--- src/rtl/cpu_pkg.sv ---
// Shared fetch-path constants and the fetch queue entry type.
package cpu_pkg;

    localparam int unsigned ADDR_W  = 8;
    localparam int unsigned INSTR_W = 16;

    localparam logic [ADDR_W-1:0] RESET_PC = '0;

    typedef struct packed {
        logic [INSTR_W-1:0] instr;
        logic [ADDR_W-1:0]  pc;
    } fetch_entry_t;

endpackage

--- src/rtl/instr_fetch_if.sv ---
// ROM read port, decode handshake and redirect bundle of the fetch stage.
interface instr_fetch_if #(
    parameter int unsigned ADDR_W  = cpu_pkg::ADDR_W,
    parameter int unsigned INSTR_W = cpu_pkg::INSTR_W
);

    logic               o_rom_rd;
    logic [ADDR_W-1:0]  o_rom_raddr;
    logic [INSTR_W-1:0] i_rom_rdata;
    logic [INSTR_W-1:0] o_instr;
    logic [ADDR_W-1:0]  o_pc;
    logic               o_instr_valid;
    logic               i_dec_ready;
    logic               i_redirect;
    logic [ADDR_W-1:0]  i_redirect_pc;

    modport master (
        output o_rom_rd,
        output o_rom_raddr,
        input  i_rom_rdata,
        output o_instr,
        output o_pc,
        output o_instr_valid,
        input  i_dec_ready,
        input  i_redirect,
        input  i_redirect_pc
    );

    modport slave (
        input  o_rom_rd,
        input  o_rom_raddr,
        output i_rom_rdata,
        input  o_instr,
        input  o_pc,
        input  o_instr_valid,
        output i_dec_ready,
        output i_redirect,
        output i_redirect_pc
    );

endinterface

--- src/rtl/fetch_fifo.sv ---
// Two-entry synchronous FIFO with registered head and flush.
module fetch_fifo
    import cpu_pkg::*;
#(
    parameter type T = fetch_entry_t
) (
    input  logic       clk,
    input  logic       rst,
    input  logic       flush_i,
    input  logic       push_i,
    input  T           data_i,
    input  logic       pop_i,
    output T           data_o,
    output logic       valid_o,
    output logic [1:0] count_o
);

    T           mem_q [2];
    logic       rptr_q, rptr_d;
    logic       wptr_q, wptr_d;
    logic [1:0] count_q, count_d;
    logic       pop_ok, push_ok;

    assign pop_ok  = pop_i & (count_q != 2'd0);
    assign push_ok = push_i & ((count_q != 2'd2) | pop_ok);

    always_comb begin
        rptr_d  = rptr_q ^ pop_ok;
        wptr_d  = wptr_q ^ push_ok;
        count_d = count_q;
        unique case (1'b1)
            push_ok & ~pop_ok: count_d = count_q + 2'd1;
            pop_ok & ~push_ok: count_d = count_q - 2'd1;
            default:           count_d = count_q;
        endcase
    end

    always_ff @(posedge clk) begin
        if (rst) begin
            mem_q[0] <= '0;
            mem_q[1] <= '0;
            rptr_q   <= 1'b0;
            wptr_q   <= 1'b0;
            count_q  <= 2'd0;
        end else if (flush_i) begin
            rptr_q   <= 1'b0;
            wptr_q   <= 1'b0;
            count_q  <= 2'd0;
        end else begin
            if (push_ok) begin
                mem_q[wptr_q] <= data_i;
            end
            rptr_q  <= rptr_d;
            wptr_q  <= wptr_d;
            count_q <= count_d;
        end
    end

    assign data_o  = mem_q[rptr_q];
    assign valid_o = (count_q != 2'd0);
    assign count_o = count_q;

endmodule

--- src/rtl/instr_fetch.sv ---
// Fetch stage: PC, ROM read issue, in-flight tracking and decode queue.
module instr_fetch #(
    parameter int unsigned       ADDR_W   = cpu_pkg::ADDR_W,
    parameter int unsigned       INSTR_W  = cpu_pkg::INSTR_W,
    parameter logic [ADDR_W-1:0] RESET_PC = cpu_pkg::RESET_PC
) (
    input logic         clk,
    input logic         rst,
    instr_fetch_if.master bus
);

    import cpu_pkg::*;

    logic [ADDR_W-1:0] pc_q, pc_d;
    logic [ADDR_W-1:0] infl_pc_q, infl_pc_d;
    logic              inflight_q;
    logic [ADDR_W-1:0] raddr;
    logic [2:0]        occ;
    logic              issue, push, pop;
    logic              head_valid;
    logic [1:0]        count;
    fetch_entry_t      head, entry;

    assign pop   = ~rst & head_valid & bus.i_dec_ready;
    assign occ   = {1'b0, count} + {2'b00, inflight_q};
    // occ >= pop always holds, since pop needs a non-empty queue
    assign issue = ~rst &
                   (bus.i_redirect | ((occ - {2'b00, pop}) < 3'd2));
    assign raddr = bus.i_redirect ? bus.i_redirect_pc : pc_q;
    assign push  = inflight_q & ~bus.i_redirect;

    assign pc_d      = issue ? raddr + ADDR_W'(1) : pc_q;
    assign infl_pc_d = issue ? raddr : infl_pc_q;

    always_comb begin
        entry       = '0;
        entry.instr = bus.i_rom_rdata;
        entry.pc    = infl_pc_q;
    end

    always_ff @(posedge clk) begin
        if (rst) begin
            pc_q       <= RESET_PC;
            infl_pc_q  <= '0;
            inflight_q <= 1'b0;
        end else begin
            pc_q       <= pc_d;
            infl_pc_q  <= infl_pc_d;
            inflight_q <= issue;
        end
    end

    fetch_fifo #(
        .T (fetch_entry_t)
    ) u_fifo (
        .clk     (clk),
        .rst     (rst),
        .flush_i (bus.i_redirect),
        .push_i  (push),
        .data_i  (entry),
        .pop_i   (pop),
        .data_o  (head),
        .valid_o (head_valid),
        .count_o (count)
    );

    assign bus.o_rom_rd      = issue;
    assign bus.o_rom_raddr   = raddr;
    assign bus.o_instr_valid = ~rst & head_valid;
    assign bus.o_instr       = rst ? {INSTR_W{1'b0}} : head.instr;
    assign bus.o_pc          = rst ? {ADDR_W{1'b0}} : head.pc;

endmodule

--- src/flat_wrapper.sv ---
// flat-port wrapper written by rule: the top's interface ports become plain ports
module instr_fetch_flat import cpu_pkg::*;
#(
    parameter int unsigned       ADDR_W   = cpu_pkg::ADDR_W,
    parameter int unsigned       INSTR_W  = cpu_pkg::INSTR_W,
    parameter logic [ADDR_W-1:0] RESET_PC = cpu_pkg::RESET_PC
)
  (clk, rst, bus_o_rom_rd, bus_o_rom_raddr, bus_i_rom_rdata, bus_o_instr, bus_o_pc, bus_o_instr_valid, bus_i_dec_ready, bus_i_redirect, bus_i_redirect_pc);
  instr_fetch_if #(.ADDR_W(ADDR_W), .INSTR_W(INSTR_W)) bus_i ();
  input logic clk;
  input logic rst;
  output wire logic [$bits(bus_i.o_rom_rd)-1:0] bus_o_rom_rd;
  output wire logic [$bits(bus_i.o_rom_raddr)-1:0] bus_o_rom_raddr;
  input wire logic [$bits(bus_i.i_rom_rdata)-1:0] bus_i_rom_rdata;
  output wire logic [$bits(bus_i.o_instr)-1:0] bus_o_instr;
  output wire logic [$bits(bus_i.o_pc)-1:0] bus_o_pc;
  output wire logic [$bits(bus_i.o_instr_valid)-1:0] bus_o_instr_valid;
  input wire logic [$bits(bus_i.i_dec_ready)-1:0] bus_i_dec_ready;
  input wire logic [$bits(bus_i.i_redirect)-1:0] bus_i_redirect;
  input wire logic [$bits(bus_i.i_redirect_pc)-1:0] bus_i_redirect_pc;
  assign bus_o_rom_rd = bus_i.o_rom_rd;
  assign bus_o_rom_raddr = bus_i.o_rom_raddr;
  assign bus_i.i_rom_rdata = bus_i_rom_rdata;
  assign bus_o_instr = bus_i.o_instr;
  assign bus_o_pc = bus_i.o_pc;
  assign bus_o_instr_valid = bus_i.o_instr_valid;
  assign bus_i.i_dec_ready = bus_i_dec_ready;
  assign bus_i.i_redirect = bus_i_redirect;
  assign bus_i.i_redirect_pc = bus_i_redirect_pc;
  instr_fetch #(.ADDR_W(ADDR_W), .INSTR_W(INSTR_W), .RESET_PC(RESET_PC)) u_core (.clk(clk), .rst(rst), .bus(bus_i));
endmodule
--- config.mk ---
export PLATFORM = asap7
export DESIGN_NAME = instr_fetch_flat
export DESIGN_NICKNAME = d
export VERILOG_FILES = /design/src/rtl/cpu_pkg.sv /design/src/rtl/instr_fetch_if.sv /design/src/rtl/fetch_fifo.sv /design/src/rtl/instr_fetch.sv /design/src/flat_wrapper.sv
export SDC_FILE = /design/constraint.sdc
export NUM_CORES = 1
export LEC_CHECK = 0
export BUFFER_PORTS_ARGS = -buffer_cell BUFx4_ASAP7_75t_R
export CAP_MARGIN = 15
export CORE_MARGIN = 1
export CORE_UTILIZATION = 55
export CORNER = BC
export DETAILED_ROUTE_END_ITERATION = 12
export HOLD_SLACK_MARGIN = 5.0
export PLACE_DENSITY = 0.89
export SYNTH_ARGS = -nofsm -noshare
export SYNTH_HDL_FRONTEND = slang
export SYNTH_SLANG_ARGS = --single-unit
--- constraint.sdc ---
# times in ps, capacitances in fF
create_clock -name clk -period 385 [get_ports clk]
set_input_delay 38.5 -clock clk [delete_from_list [all_inputs] [get_ports clk]]
set_output_delay 38.5 -clock clk [all_outputs]
set_load 5 [all_outputs]
# Word-level counts from Yosys, hierarchy flattened
# Memory sizes are Yosys's and may differ from the RTL's. A register that Yosys moved wholly into a read port is not among the register bits.
# Index checks and enable logic that the tools add are counted.
# Widths: inputs -> output; s select.
[word_totals]
output_inout_bits = 34
wordCells = 48
mem_bits_rw = 48
input_bits = 28
memories = 1
regBits = 21
[op_classes]
muxes = 14
reduce_logical = 4
magnitude_cmp = 1
eq_ne = 1
add_sub_neg = 5
n_bitwise = 16
[mem_list]
columns = ["name", "depth", "word_bits", "rd", "rd_ports_with_merged_regs", "write_ports", "line_no", "text"]
rows = [
  ["u_core.u_fifo.mem_q", 2, 24, 1, 1, 2, "fetch_fifo.sv:18", "T mem_q [2];"],
]
[ops]
columns = ["operator", "count"]
rows = [
  ["$mux 24", 1],
  ["$reduce_or 24->1", 1],
  ["$mux 16", 1],
  ["$mux 8", 2],
  ["$mux 1", 9],
  ["$add 8x1->8 const B", 1],
  ["$and 1x1->1", 8],
  ["$not 1->1", 4],
  ["$pmux 2 s2", 1],
  ["$reduce_bool 2->1", 2],
  ["$add 2x1->3", 1],
  ["$lt 3x2->1 const B", 1],
  ["$sub 3x1->3", 1],
  ["$add 2x1->2 const B", 1],
  ["$ne 2x2->1 const B", 1],
  ["$or 1x1->1", 2],
  ["$reduce_or 2->1", 1],
  ["$sub 2x1->2 const B", 1],
  ["$xor 1x1->1", 2],
]

# Depth between registers and ports, before layout
# Gate-level depths: netlist (run 1).
[depth]
depth_word = 12
ltp_mapped = 8
ltp_nobuf = 5

# By module
# Synthesis (run 1) repeated with hierarchy kept, for this count alone.
[hier_totals]
cells_unflattened = 446
area_unflattened_um2 = 57.066
[by_module_without_submodules]
columns = ["mod", "seq_area_each_um2", "instances", "area_each_um2", "cells_each"]
rows = [
  ["fetch_fifo", 15.163, 1, 39.031, 297],
  ["instr_fetch", 4.957, 1, 18.035, 149],
]

# Least setup slack after synthesis (run 1)
# No wires, ideal clock.
[synth_timing]
kind = "in2out"
start = "input port rst"
end = "output port bus_o_rom_rd"
path_stages = 7
t_required_ps = 346.5
setup_slack_ps = 162.9
arrival_time_ps = 183.6
path_buffers = 2
cell_sequence = "BUFx2 > INVx1 > OA211x2 > OR3x1 > BUFx2 > NAND2x1 > INVx1"
[synth_between]
elab_chain_len = 7
[synth_lines]
columns = ["element", "line_no", "text"]
rows = [
  ["start, declared", "flat_wrapper.sv:11", "input logic rst;"],
  ["$not 1->1 (*)", "instr_fetch.sv:24, instr_fetch.sv:27", ""],
  ["$and 1x1->1 (2 in a row)", "instr_fetch.sv:24", "assign pop = ~rst & head_valid & bus.i_dec_ready;"],
  ["$sub 3x1->3", "instr_fetch.sv:28", "(bus.i_redirect | ((occ - {2'b00, pop}) < 3'd2));"],
  ["$lt 3x2->1", "instr_fetch.sv:28", ""],
  ["$or 1x1->1", "instr_fetch.sv:28", ""],
  ["$and 1x1->1 (*)", "instr_fetch.sv:27", "assign issue = ~rst &"],
  ["end, declared", "flat_wrapper.sv:12", "output wire logic [$bits(bus_i.o_rom_rd)-1:0] bus_o_rom_rd;"],
]
# Mark *: on every way between the ends. The rest lies on a longest branch, timed or not.

# Worst setup path after layout (run 1)
[layout_timing]
start = "register u_core.inflight_q"
end = "output port bus_o_rom_rd"
[layout_between]
elab_chain_len = 5
[layout_lines]
columns = ["element", "line_no", "text"]
rows = [
  ["start, declared", "instr_fetch.sv:16", "logic inflight_q;"],
  ["start signal, assigned", "instr_fetch.sv:49", "inflight_q <= issue;"],
  ["$add 2x1->3", "instr_fetch.sv:25", "assign occ = {1'b0, count} + {2'b00, inflight_q};"],
  ["$sub 3x1->3", "instr_fetch.sv:28", ""],
  ["$lt 3x2->1", "instr_fetch.sv:28", ""],
  ["$or 1x1->1", "instr_fetch.sv:28", ""],
  ["$and 1x1->1", "instr_fetch.sv:27", ""],
]
# No other way between the ends.

==> reports/qor.yml, run 1 <==
routed-via-count: 3288
synth-seq-cells: 69
die_area_um2: 131
wl_per_cell_um: 1.64
power.leakage_nw: 36.3
avgSynthCellArea_um2: 0.132
crit_path_top_delay_cell: "DFFHQNx1"
drtAntennaViolNets: 0
end_kind: "primary output"
start_util: 0.569
stdcell_area_um2: 56.8
drv_slew: 0
skew_ps: 4.47
period_minus_slack_ps: 298
fin_crit_sh: 0.775
start_kind: "flop"
clk_path_buf_depth: 2
crit_type: "reg2out"
grt_pass1_wl_um: 1360
layout.nets: 446
fmax_ghz: 3.35
cts.clk_slew.worst_paths_ps: 28
setup_violations: 0
clk-insertion-delay-late_ps: 47
final_cells: 491
die_h_um: 11.4
pin_count: 62
hold_viol: 0
synth_top_flop_cell: "DFFHQNx1"
synth_area_leaders: "DFFHQNx1 41%, OA211x2 9.5%, NAND2x1 6.4%"
timing.max_cap.violations: 0
syn2layout_area_growth_pct: 15.8
tightestPinTransition_ps: 106
whs_ps: 7.66
mappedNetlistArea_um2: 49.1
grt_usage: 0.0773
synth_cell_types: 29
grt_max_degree: 49
remaining_drc_errors: 0
ys_seq_area_frac: 0.410
synthCells: 372
grt_overflow: 0
clock-sinks: 69
grt_pass1_vias: 3091
first_iter_violations: 82
cts_root_buffer: "BUFx2"
synth_fp_nets: 400
rsz0062_at_grt: "no"
dpl_cell_area_um2: 54.5
synth_top_area_share: 0.410
cpPeakStageDelay_ps: 62
slew_headroom: 0.668
fp-row-count: 34
m2_usage: 0.174
fin_tns_setup_ps: 0
m3_usage: 0.149
yosysTopAreaCell: "DFFHQNx1"
yosys_warnings: 1
post_cts_resized: 0
place_inst: 472
crit_required_ps: 347
htree_levels: 3
powerDensity_nw_per_um2: 10900
worstPathCellList: "AND2x2, OA211x2, OR3x1, NAND2x1, INVx1, BUFx4"
hold_class: "in2reg"
cp.arrival_ps: 260
core_area_um2: 86.3
ys_top_cells_by_count: "69 x DFFHQNx1, 58 x INVx1, 40 x OA211x2"
num_antenna_cells: 0
cp_max_fo: 11
io_buffer_count: 61
vias_per_cell: 6.70
cts_tree: "built"
m4_usage: 0.0274
vdd_drop_max_v: 0.00311
place_congestion: 0.506
yosysMostFrequentCell: "DFFHQNx1"
numCtsBuffers: 9
hpwlAfterDp_um: 576
grt.busiest_layer: "M2"
first_pass_iters: 2
status: "complete, no violations"
wl_um: 804
die_width_um: 11.4
drive_gt1_frac: 0.409
async_flop_share: 0
path summary, 6_finish.rpt:
path	from	endpoint	slack [ps]	cells after the start
min	bus_i_rom_rdata[1]	u_core.u_fifo.mem_q[0][9]	8	2
min reg2reg	u_core.infl_pc_q[0]	u_core.u_fifo.mem_q[0][0]	33	1
max	u_core.inflight_q	bus_o_rom_rd	87	6
max reg2reg	u_core.u_fifo.count_o[1]	u_core.u_fifo.mem_q[1][11]	157	6
state kept, by name (all words and copies together), names as in the netlist:
register	flops
u_core.u_fifo.wptr_q	1
u_core.infl_pc_q	8
u_core.u_fifo.rptr_q	1
u_core.u_fifo.mem_q	48
u_core.u_fifo.count_o	2
u_core.pc_q	8
u_core.inflight_q	1
per-stage QoR:
stage | worst slack, ps | utilization | total power [mW]
5_1_grt | 74.2 | 0.659 | 0.631
3_3_place_gp | 120 | 0.632 | 0.396
6_report | 86.6 | 0.659 | 0.617
2_1_floorplan | 163 | - | 0.373
4_1_cts | 86.3 | 0.656 | 0.617
3_5_place_dp | 117 | 0.632 | 0.397
cells in the final DEF, fill, tap and decap left out, drive strengths merged:
| cell type | netlist | layout |
|---|---|---|
| AND2 | 4 | 4 |
| AND3 | 3 | 3 |
| AND4 | 2 | 2 |
| AO21 | 9 | 9 |
| AO22 | 17 | 17 |
| AO32 | 1 | 1 |
| AOI21 | 4 | 4 |
| AOI22 | 1 | 1 |
| BUF | 32 | 80 |
| DFFHQN | 69 | 69 |
| INV | 59 | 62 |
| NAND2 | 36 | 36 |
| NOR2 | 7 | 7 |
| NOR3 | 2 | 2 |
| OA21 | 26 | 26 |
| OA211 | 40 | 40 |
| OAI21 | 25 | 25 |
| OAI22 | 10 | 10 |
| OR2 | 10 | 10 |
| OR3 | 2 | 2 |
| OR4 | 2 | 2 |
| OR5 | 2 | 2 |
| XNOR2 | 4 | 4 |
| XOR2 | 5 | 5 |
worst max-delay path, delay by kind of cell (launching register included):
kind | cells | cell delay [ps]
buffers and inverters | 2 | 31
DFF | 1 | 62
and+or+nand+nor | 3 | 94
AOI/OAI and AO/OA | 1 | 24
where the power goes:
part	switching (mW)	internal, mW	leakage [nW]
logic	0.0454	0.0481	23.2
registers	0.0102	0.283	11.3
clock network	0.102	0.128	1.77
cell type report:
class                   count  area [um^2]
clock buffers              13         1.88
clock inverters             3        0.219
fillers                   439         29.4
inverters                  59         2.60
multi-input cells         212         23.3
flip-flops and latches     69         20.1
well taps                  68         1.98
repair buffers             67         6.77
repair_timing:
| item | CTS | global route |
|---|---|---|
| endpoints found under the hold margin | 0 | 3 |
| endpoints found under the setup margin | 0 | 0 |
| hold buffers | 0 | 3 |
| setup buffers | 0 | 0 |
routing by layer:
layer / wire length, um / vias to the layer above / share of wire
M6: 0 / 0 / 0
M7: 0 / - / 0
M2: 313 / 1744 / 0.39
M4: 75 / 35 / 0.093
M1: - / 1344 / -
M3: 389 / 165 / 0.48
M5: 26 / 0 / 0.032
kinds of logic after synthesis:
logic type	after synthesis	synth area share
DFF	69	0.410
and+or+nand+nor	70	0.130
buffers and inverters	91	0.116
xor gates and xnor gates	9	0.0294
AOI/OAI and AO/OA	133	0.315
No activity file was read; power rests on OpenSTA's default activity.
==> run 2, diff against run 1 <==
- CORE_UTILIZATION: 55 -> 51
- PLACE_DENSITY: 0.89 -> 0.87
- clock period: 385 -> 260 ps (I/O delays scaled with it)
==> reports/qor.yml, run 2 (synthesis gave the netlist of run 1 again) <==
die_h_um: 11.8
setup_violations: 0
rsz0062_at_grt: "no"
crit_family: "simple AND/OR/NAND/NOR gates"
place_congestion: 0.504
remaining_drc_errors: 0
core_area_um2: 95.0
cts.clk_slew.worst_paths_ps: 26
timing.max_cap.violations: 0
status: "complete, no violations"
clk-insertion-delay-late_ps: 45
min_from: "bus_i_rom_rdata[2]"
num_antenna_cells: 0
grt_pass1_wl_um: 1400
first_pass_iters: 4
drv_slew: 0
io_buffer_count: 61
powerDensity_nw_per_um2: 16000
htree_levels: 3
swShare: 0.242
layout.nets: 465
power.leakage_nw: 37.7
cts_tree: "built"
fp-row-count: 36
crit_required_ps: 234
drtAntennaViolNets: 0
die_area_um2: 139
wl_um: 841
start_util: 0.516
die_width_um: 11.8
period_minus_slack_ps: 247
vdd_drop_max_v: 0.00507
clk_path_buf_depth: 2
grt_usage: 0.0760
syn2layout_area_growth_pct: 19.4
grt_pass1_vias: 3232
clock-sinks: 69
fmax_ghz: 4.04
hpwlAfterDp_um: 603
seqPwrFrac: 0.463
combPwrFrac: 0.156
cp_max_fo: 10
grt_overflow: 0
end_kind: "primary output"
startpoint: "u_core.inflight_q"
largestRegisters: "u_core.u_fifo.mem_q: 48 flops, u_core.infl_pc_q: 8 flops, u_core.pc_q: 8 flops"
worstPathCellList: "BUFx3, AND2x2, OA211x2, OR3x1, NAND2x1, INVx1, BUFx4"
p_int_mw: 0.709
top_register: "u_core.u_fifo.mem_q"
power_switching_mw: 0.227
cpPeakStageDelay_ps: 37
clockPowerShare: 0.381
r2r_start: "u_core.u_fifo.count_o[1]"
crit_type: "reg2out"
hold_class: "in2reg"
routed-via-count: 3366
crit_buf_inv: 3
hold_viol: 0
final_cells: 514
numCtsBuffers: 9
slew_headroom: 0.718
cts_root_buffer: "BUFx2"
wl_per_cell_um: 1.64
first_iter_violations: 112
layout_common_cells: "68 x DFFHQNx1, 61 x BUFx4, 58 x INVx1"
grt_max_degree: 49
place_inst: 480
start_kind: "flop"
fin_crit_sh: 0.952
fin_tns_setup_ps: 0
vias_per_cell: 6.55
final_common_cell: "DFFHQNx1"
drive_gt1_frac: 0.437
cp.arrival_ps: 221
tightestPinTransition_ps: 90.2
pin_count: 62
skew_ps: 3.14
largest_reg_flops: 48
crit_path_top_delay_cell: "DFFHQNx1"
-- run 2: power groups by stage --
| stage | combinational [mW] | clock [mW] | sequential (mW) |
|---|---|---|---|
| after detailed placement | 0.139 | 0 | 0.450 |
| after global routing | 0.152 | 0.369 | 0.435 |
| final | 0.146 | 0.357 | 0.434 |
| after floorplan | 0.105 | 0 | 0.447 |
| after global placement | 0.138 | 0 | 0.449 |
| after CTS | 0.145 | 0.358 | 0.434 |
-- run 2: final timing paths --
check	end	slack (ps)	cells past startpoint
worst min register to register	u_core.u_fifo.mem_q[0][5]	33	1
worst max-delay path	bus_o_rom_rd	13	7
worst min-delay path	u_core.u_fifo.mem_q[0][10]	8	3
worst max register to register	u_core.u_fifo.mem_q[1][3]	35	6
-- run 2: routing by layer --
metal / vias up / track usage / wire length [um]
M1: 1382 / - / -
M3: 161 / 0.152 / 409
M5: 0 / 0.0244 / 22
M6: 0 / 0 / 0
M2: 1791 / 0.165 / 322
M7: - / 0 / 0
M4: 32 / 0.0314 / 86
-- run 2: timing repair --
item | 4_1_cts | 5_1_grt
hold buffers | 16 | 1
hold endpoints to repair | 32 | 1
gates resized for setup | 0 | 1
setup buffers | 0 | 1
setup endpoints to repair | 0 | 1
-- run 2: through the flow --
stage               hold slack (ps)  setup slack (ps)   util  power (mW)  instance area [um^2]
finish                         7.55              12.6  0.617       0.936                  58.6
floorplan                      28.6              51.8      -       0.552                  49.1
CTS                            6.76              3.06  0.615       0.937                  58.4
global placement               34.6              47.8  0.579       0.587                  55.0
detailed placement             34.7              43.8  0.579       0.589                  55.0
global route                   5.16              2.52  0.617       0.955                  58.6
-- run 2: tightest hold or removal path, delay by kind of cell --
kind / cells / cell delay [ps]
AO/OA/AOI/OAI: 1 / 14
buffers and inverters: 2 / 28
-- run 2: layout make-up --
| class | instances | area, um^2 |
|---|---|---|
| sequential | 69 | 20.1 |
| fill | 475 | 36.4 |
| tap | 72 | 2.10 |
| inverter | 59 | 2.60 |
| timing repair buffer | 86 | 8.28 |
| clock buffer | 16 | 2.22 |
| multi-input combinational | 212 | 23.3 |
==> run 3, diff against run 2 <==
- REMOVE_ABC_BUFFERS: not set -> 1
==> reports/qor.yml, run 3 (synthesis gave the netlist of run 1 again) <==
status: "complete, no violations"
die_area_um2: 139
m2_usage: 0.157
r2r_start: "u_core.u_fifo.count_o[1]"
clk-insertion-delay-late_ps: 48
fmax_ghz: 4.05
num_antenna_cells: 0
wl_um: 850
crit_type: "reg2out"
syn2layout_area_growth_pct: 19.7
wl_per_cell_um: 1.63
layout_common_cells: "68 x DFFHQNx1, 61 x BUFx4, 58 x INVx1"
rrSetupSlack_ps: 47
start_util: 0.516
place_inst: 481
largest_reg_flops: 48
cts_tree: "built"
r2r_cells: 6
first_pass_iters: 4
final_cells: 521
crit_path_end: "bus_o_rom_rd"
worstPathCellList: "AND2x2, OA211x2, OR3x1, NAND2x1, INVx1, BUFx4"
crit_family: "simple AND/OR/NAND/NOR gates"
io_buffer_count: 61
cpPeakStageDelay_ps: 54
fp-row-count: 36
skew_ps: 5.05
crit_required_ps: 234
grt.busiest_layer: "M3"
final_common_cell: "DFFHQNx1"
setup_violations: 0
fillers: 480
crit_path_top_delay_cell: "DFFHQNx2"
seqCellArea_um2: 20.1
powerDensity_nw_per_um2: 14700
detailedPlace.worstSlack_ps: 46.5
hold_class: "in2reg"
grt_pass1_wl_um: 1400
cp.arrival_ps: 221
tightestPinTransition_ps: 91.2
grt_pass1_vias: 3301
vias_per_cell: 6.29
fin_tns_setup_ps: 0
htree_levels: 3
cts.clk_slew.worst_paths_ps: 25
layout.nets: 473
pin_count: 62
hold_viol: 0
fin_crit_sh: 0.949
core_area_um2: 95.0
clk_path_buf_depth: 2
top_register: "u_core.u_fifo.mem_q"
place_congestion: 0.512
grt_usage: 0.0766
remaining_drc_errors: 0
die_h_um: 11.8
rsz0062_at_grt: "no"
timing.rr.end: "u_core.u_fifo.mem_q[1][8]"
m4_usage: 0.0334
crit_buf_inv: 2
largestRegisters: "u_core.u_fifo.mem_q: 48 flops, u_core.infl_pc_q: 8 flops, u_core.pc_q: 8 flops"
slew_headroom: 0.715
cp.depth: 6
multi_input_comb_area_um2: 23.3
startpoint: "u_core.u_fifo.count_o[0]"
cp_max_fo: 6
end_kind: "primary output"
period_minus_slack_ps: 247
routed-via-count: 3278
timing.max_cap.violations: 0
drive_gt1_frac: 0.448
clock-sinks: 69
cts_root_buffer: "BUFx2"
numCtsBuffers: 9
grt_overflow: 0
grt_max_degree: 40
m3_usage: 0.158
first_iter_violations: 88
timing.final.ws_setup_ps: 13.4
start_kind: "flop"
drtAntennaViolNets: 0
drv_slew: 0
power.leakage_nw: 38.0
vdd_drop_max_v: 0.00479
hpwlAfterDp_um: 604
die_width_um: 11.8
-- run 3: worst min-delay path by stage --
stage	from	slack, ps	cells after the start	to
after global routing	bus_i_rom_rdata[12]	5	3	u_core.u_fifo.mem_q[0][20]
final	bus_i_rom_rdata[11]	8	3	u_core.u_fifo.mem_q[0][19]
after floorplan	rst	21	1	u_core.pc_q[0]
after CTS	bus_i_rom_rdata[0]	6	3	u_core.u_fifo.mem_q[0][8]
after detailed placement	u_core.pc_q[4]	35	1	u_core.pc_q[4]
after global placement	u_core.pc_q[4]	34	1	u_core.pc_q[4]
-- run 3: metrics by stage --
step           utilization  area (um^2)  total power, mW  hold WS (ps)
2_1_floorplan            -         46.0            0.541          20.7
5_1_grt              0.618         58.7            0.885          5.12
3_5_place_dp         0.581         55.2            0.589          35.0
3_3_place_gp         0.581         55.2            0.588          34.4
6_report             0.618         58.7            0.865          7.50
4_1_cts              0.611         58.0            0.863          6.14
-- run 3: power breakdown --
group / internal [mW] / switching [mW]
Combinational: 0.0779 / 0.0702
Clock: 0.141 / 0.142
Sequential: 0.419 / 0.0143
Total: 0.638 / 0.227
-- run 3: per-layer routing --
| metal | up-vias | routed length (um) |
|---|---|---|
| M5 | 0 | 27 |
| M1 | 1397 | - |
| M3 | 151 | 423 |
| M6 | 0 | 0 |
| M7 | - | 0 |
| M2 | 1699 | 313 |
| M4 | 31 | 85 |
-- run 3: repair_timing --
item,4_1_cts,5_1_grt
hold buffers,16,6
setup buffers,0,3
resized for setup,0,1
endpoints found under the setup margin,0,1
endpoints found under the hold margin,32,6
-- run 3: worst register-to-register path, stage by stage (launching register included) --
cell and delay [ps]:
DFFHQNx1 59, INVx2 12, OA211x2 33, OR5x2 42, BUFx6f 28, OAI21x1 15
OA21x2 17
-- run 3: cell type report --
type | instances | share of cell area
Multi-Input combinational cell | 212 | 0.396
Sequential cell | 69 | 0.343
Timing Repair Buffer | 94 | 0.153
Inverter | 59 | 0.0442
Tap cell | 72 | 0.0357
Clock buffer | 13 | 0.0258
Clock inverter | 2 | 0.00248
